### config.mk
export PLATFORM = asap7
export DESIGN_NAME = thresh_pwm_ctrl_flat
export DESIGN_NICKNAME = d
export VERILOG_FILES = /design/src/rtl/thresh_pwm_ctrl_if.sv /design/src/rtl/thresh_pwm_ctrl.sv /design/src/flat_wrapper.sv
export SDC_FILE = /design/constraint.sdc
export NUM_CORES = 1
export LEC_CHECK = 0
export BUFFER_PORTS_ARGS = -buffer_cell BUFx2_ASAP7_75t_R
export CORE_UTILIZATION = 52
export CORNER = BC
export DETAILED_ROUTE_END_ITERATION = 8
export GPL_ROUTABILITY_DRIVEN = 0
export MAX_ROUTING_LAYER = M5
export PLACE_DENSITY_LB_ADDON = 0.25
export SETUP_SLACK_MARGIN = 15.0
export SLEW_MARGIN = 25
export SYNTH_ARGS = -nofsm -noshare
export SYNTH_HDL_FRONTEND = slang
export SYNTH_SLANG_ARGS = --single-unit
### constraint.sdc
# times in ps, capacitances in fF
create_clock -name clk -period 605 [get_ports clk]
set_input_delay 90.75 -clock clk [delete_from_list [all_inputs] [get_ports clk]]
set_output_delay 90.75 -clock clk [all_outputs]
set_load 1 [all_outputs]
### src/rtl/thresh_pwm_ctrl_if.sv
// Threshold write port and PWM/status outputs of thresh_pwm_ctrl.
// Master drives writes (host side); slave is the controller.
interface thresh_pwm_ctrl_if;
   logic       wrt;
   logic       sel;
   logic [7:0] data;
   logic       VIL_PWM;
   logic       VIH_PWM;
   logic [7:0] VIL;
   logic [7:0] VIH;
   logic       rdy;
   logic       err;

   modport master (
      output wrt, sel, data,
      input  VIL_PWM, VIH_PWM, VIL, VIH, rdy, err
   );

   modport slave (
      input  wrt, sel, data,
      output VIL_PWM, VIH_PWM, VIL, VIH, rdy, err
   );
endinterface

### src/rtl/thresh_pwm_ctrl.sv
// Dual-threshold PWM generator for an analog front end: shadow/active threshold pairs,
// loads aligned to the 1024-clock PWM period, and a settle window before new writes are taken.
module thresh_pwm_ctrl #(
   parameter int unsigned SETTLE_PERIODS = 2
) (
   input  logic               clk,
   input  logic               rst_n,
   thresh_pwm_ctrl_if.slave   bus
);

   typedef enum logic [1:0] {
      SETTLE = 2'd0,
      IDLE   = 2'd1,
      PEND   = 2'd2
   } state_t;

   localparam logic [2:0] SETTLE_CNT = 3'(SETTLE_PERIODS);
   localparam logic [7:0] VIL_RST    = 8'h55;
   localparam logic [7:0] VIH_RST    = 8'hAA;

   state_t     r_state;
   state_t     w_next_state;
   logic [9:0] r_cnt;
   logic [2:0] r_per_cnt;
   logic [2:0] w_next_per_cnt;
   logic [7:0] r_sh_vil;
   logic [7:0] r_sh_vih;
   logic [7:0] r_act_vil;
   logic [7:0] r_act_vih;
   logic       r_vil_pwm;
   logic       r_vih_pwm;
   logic       r_err;
   logic       r_rdy;
   logic       w_wrap;
   logic       w_valid;
   logic       w_accept;
   logic       w_load;

   assign w_wrap   = (r_cnt == 10'd1023);
   // Ordering is checked against the other channel's shadow so pending pairs stay consistent.
   assign w_valid  = bus.sel ? (bus.data > r_sh_vil) : (bus.data < r_sh_vih);
   assign w_accept = bus.wrt && (r_state == IDLE) && w_valid;
   assign w_load   = (r_state == PEND) && w_wrap;

   // Next-state and settle-period counting
   always_comb begin
      w_next_state   = r_state;
      w_next_per_cnt = r_per_cnt;
      case (r_state)
         SETTLE: begin
            if (w_wrap) begin
               w_next_per_cnt = r_per_cnt + 3'd1;
               if (w_next_per_cnt == SETTLE_CNT) begin
                  w_next_state = IDLE;
               end else begin
                  w_next_state = SETTLE;
               end
            end else begin
               w_next_state = SETTLE;
            end
         end
         IDLE: begin
            if (w_accept) begin
               w_next_state = PEND;
            end else begin
               w_next_state = IDLE;
            end
         end
         PEND: begin
            if (w_wrap) begin
               w_next_state   = SETTLE;
               w_next_per_cnt = 3'd0;
            end else begin
               w_next_state = PEND;
            end
         end
         default: begin
            w_next_state   = SETTLE;
            w_next_per_cnt = 3'd0;
         end
      endcase
   end

   // State, period counter and status flags
   always_ff @(posedge clk or negedge rst_n) begin
      if (!rst_n) begin
         r_state   <= SETTLE;
         r_cnt     <= 10'd0;
         r_per_cnt <= 3'd0;
         r_err     <= 1'b0;
         r_rdy     <= 1'b0;
      end else begin
         r_state   <= w_next_state;
         r_cnt     <= r_cnt + 10'd1;
         r_per_cnt <= w_next_per_cnt;
         r_err     <= bus.wrt && !w_accept;
         r_rdy     <= (w_next_state == IDLE);
      end
   end

   // Shadow capture on accepted writes, active load at period boundary
   always_ff @(posedge clk or negedge rst_n) begin
      if (!rst_n) begin
         r_sh_vil  <= VIL_RST;
         r_sh_vih  <= VIH_RST;
         r_act_vil <= VIL_RST;
         r_act_vih <= VIH_RST;
      end else begin
         if (w_accept && !bus.sel) begin
            r_sh_vil <= bus.data;
         end
         if (w_accept && bus.sel) begin
            r_sh_vih <= bus.data;
         end
         if (w_load) begin
            r_act_vil <= r_sh_vil;
            r_act_vih <= r_sh_vih;
         end
      end
   end

   // High-time is 4 clocks per threshold LSB; 0xFF tops out at 1020 so the period never saturates
   always_ff @(posedge clk or negedge rst_n) begin
      if (!rst_n) begin
         r_vil_pwm <= 1'b0;
         r_vih_pwm <= 1'b0;
      end else begin
         r_vil_pwm <= (r_cnt < {r_act_vil, 2'b00});
         r_vih_pwm <= (r_cnt < {r_act_vih, 2'b00});
      end
   end

   assign bus.VIL_PWM = r_vil_pwm;
   assign bus.VIH_PWM = r_vih_pwm;
   assign bus.VIL     = r_act_vil;
   assign bus.VIH     = r_act_vih;
   assign bus.rdy     = r_rdy;
   assign bus.err     = r_err;

endmodule

### src/flat_wrapper.sv
// flat-port wrapper written by rule: the top's interface ports become plain ports
module thresh_pwm_ctrl_flat 
#(
   parameter int unsigned SETTLE_PERIODS = 2
)
  (clk, rst_n, bus_wrt, bus_sel, bus_data, bus_VIL_PWM, bus_VIH_PWM, bus_VIL, bus_VIH, bus_rdy, bus_err);
  thresh_pwm_ctrl_if bus_i ();
  input  logic clk;
  input  logic rst_n;
  input wire logic [$bits(bus_i.wrt)-1:0] bus_wrt;
  input wire logic [$bits(bus_i.sel)-1:0] bus_sel;
  input wire logic [$bits(bus_i.data)-1:0] bus_data;
  output wire logic [$bits(bus_i.VIL_PWM)-1:0] bus_VIL_PWM;
  output wire logic [$bits(bus_i.VIH_PWM)-1:0] bus_VIH_PWM;
  output wire logic [$bits(bus_i.VIL)-1:0] bus_VIL;
  output wire logic [$bits(bus_i.VIH)-1:0] bus_VIH;
  output wire logic [$bits(bus_i.rdy)-1:0] bus_rdy;
  output wire logic [$bits(bus_i.err)-1:0] bus_err;
  assign bus_i.wrt = bus_wrt;
  assign bus_i.sel = bus_sel;
  assign bus_i.data = bus_data;
  assign bus_VIL_PWM = bus_i.VIL_PWM;
  assign bus_VIH_PWM = bus_i.VIH_PWM;
  assign bus_VIL = bus_i.VIL;
  assign bus_VIH = bus_i.VIH;
  assign bus_rdy = bus_i.rdy;
  assign bus_err = bus_i.err;
  thresh_pwm_ctrl #(.SETTLE_PERIODS(SETTLE_PERIODS)) u_core (.clk(clk), .rst_n(rst_n), .bus(bus_i));
endmodule
==> qor.csv, run 1 <==
metric,value,unit
outcome,"finished, final reports clean",
Post-CTS Setup Inserts,0,
"commonest cells after routing, fill and taps aside","DFFASRHQNx1, TIEHIx1, INVx1, BUFx2, NAND2x1",
WL final,663,um
M4 Usage GRT,1.994,%
ANT cells,0,
area share of the largest cell type after synthesis,45.49,%
Hold WC Path Type,reg -> reg,
worst r2r src,u_core.r_cnt[4]$_DFF_PN0_,
TritonCTS Buffers,5,
first-pass GRT wire length,1.132,mm
fmax,3882,MHz
Max-cap violations,0,
Area Growth Syn to Fin,14.03,%
"Clk Latency, worst-skew pair",42,ps
Synth area leader,DFFASRHQNx1,
DR vias,2692,
Least-Margin Pin Slew,195.5,ps
CTS resizes,0,
Clock Path Buffers,2,
Final Cell Area,47.52,um^2
Worst IR Drop VDD,1080,uV
"Setup violations, final",0,
ranking of synthesized cells by area,"DFFASRHQNx1, NAND2x1, OA21x2",
Synth Instances,284,
Post-synth ARST share,100.0,%
WL/cell,1.575,um
vias per cell,6.394,
Worst Hold End,u_core.r_cnt[0]$_DFF_PN0_,
"Slew Viols, Final",0,
final worst clock skew,4.494,ps
final setup margin,347.4,ps
WS Path Type,reg -> reg,
die area,119.9,um^2
r2r setup slk,347,ps
hold path start,u_core.r_cnt[0]$_DFF_PN0_,
RSZ-0062 raised after global routing,false,
FF-to-FF End,u_core.bus.VIL[0]$_DFFE_PN1P_,
grt M2 use,16.73,%
Reg2Reg Depth,5,
# rows,32,
gr usage total,9.296,%
Chip Width,10.95,um
Root Driver,BUFx2,
DRT Pass-1 Iters,4,
DP Worst Slack,318.6,ps
CP Max Fanout,32,
PwrDens,3603,nW/um^2
final net count,368,
setup_tns,0,ps
Die Y-Extent,10.95,um
worst path required time,634,ps
adder and majority cell fraction of the synthesized area,1.575,%
unique cell type count in the Yosys netlist,34,
Starting Density,54.13,%
worst hold stages,0,
largest net degree at the start of global routing,51,
Core Region,76.98,um^2
minimum hold slack,40.59,ps
Finished Core Util,61.72,%
Boundary Pins,32,
final hold viol count,0,
ratio of cells with drive above 1 in the final layout,33.05,%
Iter 0 DRT Violations,103,
register area share after synthesis,45.49,%
GR Layer Usage M3,14.30,%
Max-slew headroom,38.90,%
worst path arrival time,287,ps
CTS sink cnt,50,
DP Area,46.61,um^2
main flop type after synthesis,DFFASRHQNx1,
DRC viols,0,
Final HPWL DP,519.2,um
number of global-route vias before repair,2547,
period utilisation layout,42.58,%
P_leak,26.90,nW
Post-Synthesis Cell Area,41.67,um^2
synth warn,1,
critical path endpoint category,register,
post-route minimum period,257.6,ps
port bufs,31,
post-synthesis xor/xnor area fraction,6.158,%
largest family of logic cells by synthesized area,compound AO/OA/AOI/OAI gates,
grt total ovfl,0,
startpoint types,register,
Avg Inst Size Synth,0.1467,um^2
number of nets with antenna violations after routing,0,
post-synthesis simple-gate area fraction,18.79,%
cts hold-fix bufs,0,
register bit total from synthesis,50,
"CTS clk-pin slew, worst paths",32,ps
layer carrying the most global-route usage,M2,
CTS tree,built,
H-tree lvl count,2,
Compound-Gate Fraction of Synth Area,20.71,%
-- routing by layer --
layer,up-vias,wire (um)
M7,-,0
M6,0,0
M5,0,15
M4,18,46
M3,130,337
M2,1492,263
M1,1052,-
-- registers in the layout (all words and copies together), names as in the netlist --
name	flops
u_core.bus.VIH	8
u_core.bus.VIH_PWM	1
u_core.bus.VIL	8
u_core.bus.VIL_PWM	1
u_core.bus.err	1
u_core.r_cnt	10
u_core.r_per_cnt	3
u_core.r_sh_vih	8
u_core.r_sh_vil	8
u_core.r_state	2
-- power breakdown --
group	leakage [nW]	switching [mW]	total (mW)	internal, mW
sequential	5.33	0.00147	0.0790	0.0775
combinational	20.8	0.0109	0.0181	0.00719
clock	0.723	0.0394	0.0742	0.0348
-- how the worst max path moves through the flow --
stage	slack, ps	to	cells after the start	start
after floorplan	334	u_core.r_sh_vil[3]$_DFFE_PN0P_	7	bus_data[5]
after CTS	351	u_core.bus.VIL[0]$_DFFE_PN1P_	5	u_core.r_cnt[2]$_DFF_PN0_
final	347	u_core.bus.VIL[0]$_DFFE_PN1P_	5	u_core.r_cnt[4]$_DFF_PN0_
after global routing	342	u_core.bus.VIL[0]$_DFFE_PN1P_	5	u_core.r_cnt[2]$_DFF_PN0_
after global placement	322	u_core.r_sh_vil[3]$_DFFE_PN0P_	6	bus_data[5]
after detailed placement	319	u_core.r_sh_vil[3]$_DFFE_PN0P_	6	bus_data[5]
-- Yosys cell counts (all sizes together), types with 2 or more instances --
master and count:
AND3 16, NAND2 31, NOR2 3, OR5 2, AND2 9, XNOR2 2
MAJ 5, OAI21 10, AO221 3, DFFASRHQN 50, INV 38, AO21 19
OR3 8, XOR2 14, OR4 2, AND5 2, OA21 23, NOR3 2
BUF 15, OA211 8, AO32 2, OR2 5, OA22 4, AO22 7
-- kinds of logic (layout without fill, tap and decap cells) --
group / Yosys count / count (layout)
other: 1 / 50
DFF: 50 / 50
xor gates and xnor gates: 16 / 16
buffers and inverters: 53 / 77
and+or+nand+nor: 81 / 81
adders and majority gates: 5 / 5
AOI/OAI and AO/OA: 78 / 78
-- through the flow --
| step | power [mW] | std cells |
|---|---|---|
| 2_1_floorplan | 0.09359 | 333 |
| 3_3_place_gp | 0.09925 | 413 |
| 3_5_place_dp | 0.09945 | 413 |
| 4_1_cts | 0.1721 | 421 |
| 5_1_grt | 0.1765 | 421 |
| 6_report | 0.1712 | 421 |
-- critical path, stage by stage (launching register included) --
cell and delay [ps]:
DFFASRHQNx1 59, OR5x1 47, OR4x2 44, NOR3x2 17, AND3x4 42, OA21x2 25
-- final cells by class --
| class | instances | area [um^2] |
|---|---|---|
| Inverter | 38 | 1.662 |
| Tap cell | 64 | 1.866 |
| Tie cell | 50 | 2.187 |
| Sequential cell | 50 | 18.95 |
| Timing Repair Buffer | 31 | 2.260 |
| Clock buffer | 7 | 0.8311 |
| Fill cell | 430 | 29.47 |
| Clock inverter | 1 | 0.07290 |
| Multi-Input combinational cell | 180 | 19.68 |
(Power assumes the default switching activity.)
==> run 2: changes to the inputs <==
==> constraint.sdc (replaced) <==
# times in ps, capacitances in fF
create_clock -name clk -period 250 [get_ports clk]
set_input_delay 37.5 -clock clk [delete_from_list [all_inputs] [get_ports clk]]
set_output_delay 37.5 -clock clk [all_outputs]
set_load 1 [all_outputs]
==> qor.csv, run 2 (synthesis gave the netlist of run 1 again) <==
metric,value,unit,change
port bufs,31,,unchanged
DR vias,2749,,+2.1%
Starting Density,54.13,%,unchanged
TritonCTS Buffers,5,,unchanged
worst path required time,278,ps,-355 ps
largest net degree at the start of global routing,22,,-57%
CP Launch Point,u_core.r_cnt[3]$_DFF_PN0_,,
Area Growth Syn to Fin,16.97,%,
Least-Margin Pin Slew,80.10,ps,-115.4 ps
worst r2r src,u_core.r_cnt[3]$_DFF_PN0_,,
"CTS clk-pin slew, worst paths",31,ps,about the same
Critical Path Slowest Stage Cell,DFFASRHQNx1,,
Hold WC Path Type,in -> async,,
WS Path Type,reg -> reg,,
r2r setup slk,22,ps,-326 ps
Worst IR Drop VDD,3290,uV,+200%
Chip Width,10.95,um,unchanged
vias per cell,6.305,,-1.4%
Clock Path Buffers,2,,unchanged
worst path arrival time,257,ps,-30 ps
Root Driver,BUFx2,,
Die Y-Extent,10.95,um,unchanged
Max-cap violations,0,,unchanged
CTS tree,built,,
"commonest cells after routing, fill and taps aside","DFFASRHQNx1, TIEHIx1, INVx1, BUFx2, NAND2x1",,
post-route minimum period,228.2,ps,-29.45 ps
CP Capture Point,u_core.r_per_cnt[2]$_DFFE_PN0P_,,
final net count,384,,+4.3%
setup_tns,0,ps,unchanged
outcome,"finished, final reports clean",,
gr usage total,9.438,%,+0.14 points
CTS sink cnt,50,,unchanged
Core Region,76.98,um^2,unchanged
most flop-heavy register,u_core.r_cnt,,
# rows,32,,unchanged
final setup margin,21.84,ps,-325.5 ps
"Setup violations, final",0,,unchanged
fmax,4383,MHz,+13%
DRT Pass-1 Iters,4,,unchanged
Largest register FFs,10,,unchanged
critical path endpoint category,register,,
"slowest stage delay, CP",52,ps,-7 ps
Max-slew headroom,74.97,%,+36 points
grt total ovfl,0,,unchanged
PwrDens,7749,nW/um^2,+120%
ANT cells,0,,unchanged
period utilisation layout,91.26,%,+49 points
number of nets with antenna violations after routing,0,,unchanged
ratio of cells with drive above 1 in the final layout,35.75,%,+2.7 points
"Clk Latency, worst-skew pair",42,ps,about the same
DP Worst Slack,17.18,ps,-301.4 ps
Boundary Pins,32,,unchanged
critical-path cell list,OR5x1 -> OR4x2 -> NOR3x2 -> AND5x1 -> AO21x1 -> AO32x1,,
FF-to-FF End,u_core.r_per_cnt[2]$_DFFE_PN0P_,,
Iter 0 DRT Violations,67,,-35%
fill cell count,453,,+5.3%
P_leak,28.40,nW,+5.6%
startpoint types,register,,
DRC viols,0,,unchanged
RSZ-0062 raised after global routing,false,,
number of global-route vias before repair,2528,,-0.75%
first-pass GRT wire length,1.142,mm,+0.88%
final hold viol count,0,,unchanged
minimum hold slack,1.606,ps,-38.98 ps
"Slew Viols, Final",0,,unchanged
WL final,687,um,+3.6%
die area,119.9,um^2,unchanged
final worst clock skew,5.100,ps,+0.6057 ps
multi-input logic area,19.89,um^2,+1.0%
cts hold-fix bufs,0,,unchanged
CP Max Fanout,6,,-81%
H-tree lvl count,2,,unchanged
register area,18.95,um^2,unchanged
Reg2Reg Depth,6,,+1
Final HPWL DP,540.2,um,+4.0%
WL/cell,1.576,um,about the same
==> run 2: cell types whose count changed in the layout (fill, tap and decap cells not counted) <==
cell and delta:
AND3x4 +1, BUFx3 +15, BUFx12 -2, BUFx8 +1
==> run 2: repair_timing <==
item	4_1_cts	5_1_grt
pin swaps	1	0
endpoints found under the setup margin	7	18
setup buffers	0	3
resized for setup	0	1
gates cloned	1	0
==> run 2: worst min path at each step <==
stage	endpoint	startpoint	cells after the start	slack, ps
final	u_core.r_sh_vil[7]$_DFFE_PN0P_	rst_n	1	2
after global routing	u_core.r_sh_vil[7]$_DFFE_PN0P_	rst_n	1	0.8
after CTS	u_core.bus.VIH[6]$_DFFE_PN0P_	rst_n	1	3
after detailed placement	u_core.r_sh_vil[0]$_DFFE_PN1P_	u_core.r_sh_vil[0]$_DFFE_PN1P_	1	46
after global placement	u_core.r_sh_vil[0]$_DFFE_PN1P_	u_core.r_sh_vil[0]$_DFFE_PN1P_	1	46
after floorplan	u_core.bus.VIH[1]$_DFFE_PN1P_	rst_n	0	12
==> run 2: worst max-delay path, delay by kind of cell, from the launching register on <==
family	cells	cell delay, ps
simple gates	4	131
compound gates	2	30
flops	1	52
==> run 2: per-layer routing <==
metal | routed length [um] | GRT usage [%]
M7 | 0 | -
M6 | 0 | -
M5 | 13 | 1.553
M4 | 49 | 1.595
M3 | 362 | 15.42
M2 | 262 | 16.57
==> run 2: power by group <==
part,internal (mW),switching [mW],leakage [nW]
clock network,0.0477,0.0928,0.419
registers,0.187,0.00268,5.33
logic,0.0197,0.0275,22.7
==> run 2: area by class of cell <==
type                    instances  area share [%]
well taps                      64           3.829
repair buffers                 46           7.329
multi-input cells             181           40.80
clock buffers                   6           1.107
clock inverters                 1          0.1496
tie cells                      50           4.487
flip-flops and latches         50           38.89
inverters                      38           3.410
==> run 2: metrics by stage <==
stage | area [um^2] | util (%) | power (mW) | std cells
final | 48.74 | 63.31 | 0.3777 | 436
after detailed placement | 47.66 | 61.91 | 0.2425 | 425
after global routing | 48.74 | 63.31 | 0.3882 | 436
after CTS | 48.38 | 62.84 | 0.3784 | 433
after global placement | 47.66 | 61.91 | 0.2422 | 425
after floorplan | 43.81 | - | 0.2265 | 333
==> run 3: changes to the inputs <==
--- a/config.mk
+++ b/config.mk
@@ -10,9 +10,9 @@
 export CORNER = BC
 export DETAILED_ROUTE_END_ITERATION = 8
 export GPL_ROUTABILITY_DRIVEN = 0
-export MAX_ROUTING_LAYER = M5
 export PLACE_DENSITY_LB_ADDON = 0.25
 export SETUP_SLACK_MARGIN = 15.0
+export SKIP_CTS_REPAIR_TIMING = 1
 export SLEW_MARGIN = 25
 export SYNTH_ARGS = -nofsm -noshare
 export SYNTH_HDL_FRONTEND = slang
==> constraint.sdc (replaced) <==
# times in ps, capacitances in fF
create_clock -name clk -period 215 [get_ports clk]
set_input_delay 32.25 -clock clk [delete_from_list [all_inputs] [get_ports clk]]
set_output_delay 32.25 -clock clk [all_outputs]
set_load 1 [all_outputs]
==> qor.csv, run 3 (synthesis gave the netlist of run 1 again) <==
metric,value,unit,change
critical path endpoint category,register,,
Critical Path Slowest Stage Cell,DFFASRHQNx1,,
"CTS clk-pin slew, worst paths",35,ps,+3 ps
hold path start,bus_data[2],,
Worst IR Drop VDD,4955,uV,+51%
"Setup violations, final",7,,+7
Reg2Reg Depth,6,,unchanged
WS Path Type,reg -> reg,,
"Clk Latency, worst-skew pair",43,ps,about the same
Max-cap violations,0,,unchanged
DRC viols,0,,unchanged
H-tree lvl count,2,,unchanged
Core Region,76.98,um^2,unchanged
period utilisation layout,100.5,%,+9.2 points
worst path required time,248,ps,-30 ps
first-pass GRT wire length,1.175,mm,+2.9%
Chip Width,10.95,um,unchanged
Worst Hold End,u_core.r_sh_vil[2]$_DFFE_PN1P_,,
final hold viol count,0,,unchanged
ANT cells,0,,unchanged
Final Non-Filler Cells,471,,+8.0%
CTS tree,built,,
Max-slew headroom,69.97,%,-5.0 points
total power,0.4758,mW,+26%
RSZ-0062 raised after global routing,true,,
Iter 0 DRT Violations,95,,+42%
cell family with most CP delay,simple AND/OR/NAND/NOR gates,,
DR vias,2936,,+6.8%
CP Max Fanout,11,,+5
Hold WC Path Type,in -> reg,,
PwrDens,9010,nW/um^2,+16%
TritonCTS Buffers,5,,unchanged
Root Driver,BUFx2,,
Area Growth Syn to Fin,26.73,%,
gr usage total,7.383,%,-2.1 points
die area,119.9,um^2,unchanged
port bufs,31,,unchanged
outcome,"finished, violations left",,
violated checks,negative setup slack,,
Starting Density,54.13,%,unchanged
Die Y-Extent,10.95,um,unchanged
ratio of cells with drive above 1 in the final layout,43.00,%,+7.2 points
Boundary Pins,32,,unchanged
WL/cell,1.514,um,-3.9%
most flop-heavy register,u_core.r_cnt,,
P_leak,33.44,nW,+18%
Least-Margin Pin Slew,96.10,ps,+16.00 ps
fmax,4629,MHz,+5.6%
final worst clock skew,4.163,ps,-0.9368 ps
post-route minimum period,216.0,ps,-12.14 ps
"Slew Viols, Final",0,,unchanged
Cells after DPL,445,,+4.7%
critical-path cell list,OR5x1 -> OR4x2 -> NOR3x2 -> AND3x4 -> BUFx6f -> OA21x2,,
CTS sink cnt,50,,unchanged
M3 WL,373,um,+3.0%
grt total ovfl,0,,unchanged
fill cell count,420,,-7.3%
number of global-route vias before repair,2642,,+4.5%
worst hold stages,3,,
M2 wire length,269,um,+2.7%
WL final,713,um,+3.8%
max layer used,M5,,
Clock Path Buffers,2,,unchanged
final net count,418,,+8.9%
"commonest cells after routing, fill and taps aside","DFFASRHQNx1, TIEHIx1, BUFx3, INVx1, BUFx2",,
FF-to-FF End,u_core.bus.VIL[1]$_DFFE_PN0P_,,
"slowest stage delay, CP",49,ps,-4 ps
final setup margin,-1.012,ps,-22.86 ps
Buf/Inv on CP,1,,+1
number of nets with antenna violations after routing,0,,unchanged
vias per cell,6.234,,-1.1%
worst path arrival time,249,ps,-8 ps
DRT Pass-1 Iters,4,,unchanged
largest net degree at the start of global routing,51,,+130%
Final HPWL DP,560.8,um,+3.8%
Largest register FFs,10,,unchanged
worst r2r src,u_core.r_cnt[4]$_DFF_PN0_,,
# rows,32,,unchanged
startpoint types,register,,
wire length on M4,50,um,+2.0%
r2r setup slk,-1,ps,-23 ps
-- run 3: changes by cell type in the layout (fill, tap and decap cells not counted), sizes merged --
cell / previous run / this run
AND3: 17 / 16
INV: 39 / 40
BUF: 52 / 87
-- run 3: per-layer routing --
layer	GRT usage (%)	up-vias
M1	-	1151
M2	16.74	1637
M3	15.34	127
M4	1.861	21
M5	2.001	0
M6	0	0
M7	0	-
-- run 3: layout make-up --
type                            count  area [um^2]  share of cell area, %
Tap cell                           64        1.866                  3.534
Timing Repair Buffer               81        7.071                  13.39
Sequential cell                    50        18.95                  35.89
Clock inverter                      2       0.1895                 0.3589
Tie cell                           50        2.187                  4.141
Inverter                           38        1.662                  3.147
Clock buffer                        6       0.5978                  1.132
Multi-Input combinational cell    180        20.28                  38.40
-- run 3: worst register-to-register path, stage delays in order (launching register included) --
cell	delay, ps
DFFASRHQNx1	49
OR5x1	37
OR4x2	41
NOR3x2	16
AND3x4	27
BUFx6f	18
OA21x2	19
-- run 3: worst max path at each step --
| stage | startpoint | end | depth (start not counted) | slack (ps) |
|---|---|---|---|---|
| finish | u_core.r_cnt[4]$_DFF_PN0_ | u_core.bus.VIL[1]$_DFFE_PN0P_ | 6 | -1 |
| global route | u_core.r_cnt[4]$_DFF_PN0_ | u_core.bus.VIH[2]$_DFFE_PN0P_ | 6 | -7 |
| CTS | u_core.r_cnt[1]$_DFF_PN0_ | u_core.bus.VIH[6]$_DFFE_PN0P_ | 6 | -11 |
| detailed placement | u_core.r_cnt[1]$_DFF_PN0_ | u_core.bus.VIH[6]$_DFFE_PN0P_ | 6 | -5 |
| global placement | u_core.r_cnt[1]$_DFF_PN0_ | u_core.bus.VIL[7]$_DFFE_PN0P_ | 6 | -2 |
| floorplan | u_core.r_cnt[0]$_DFF_PN0_ | u_core.bus.VIL[3]$_DFFE_PN0P_ | 6 | -9 |
-- run 3: report_power, final --
group / leakage, nW / internal [mW] / total, mW / switching, mW
logic: 27.5 / 0.0295 / 0.0655 / 0.0359
registers: 5.33 / 0.218 / 0.220 / 0.00240
clock network: 0.593 / 0.0715 / 0.190 / 0.119
-- run 3: metrics by stage --
stage	setup slack [ps]	hold slack [ps]	cell area [um^2]	utilization, %	TNS (ps)
after floorplan	-8.577	6.458	44.41	-	-137.0
after global placement	-1.612	46.09	50.07	65.04	-8.614
after detailed placement	-5.109	46.47	50.07	65.04	-43.28
after CTS	-10.96	-2.026	50.86	66.06	-130.3
after global routing	-7.032	3.973	52.81	68.60	-102.0
final	-1.012	5.349	52.81	68.60	-5.012
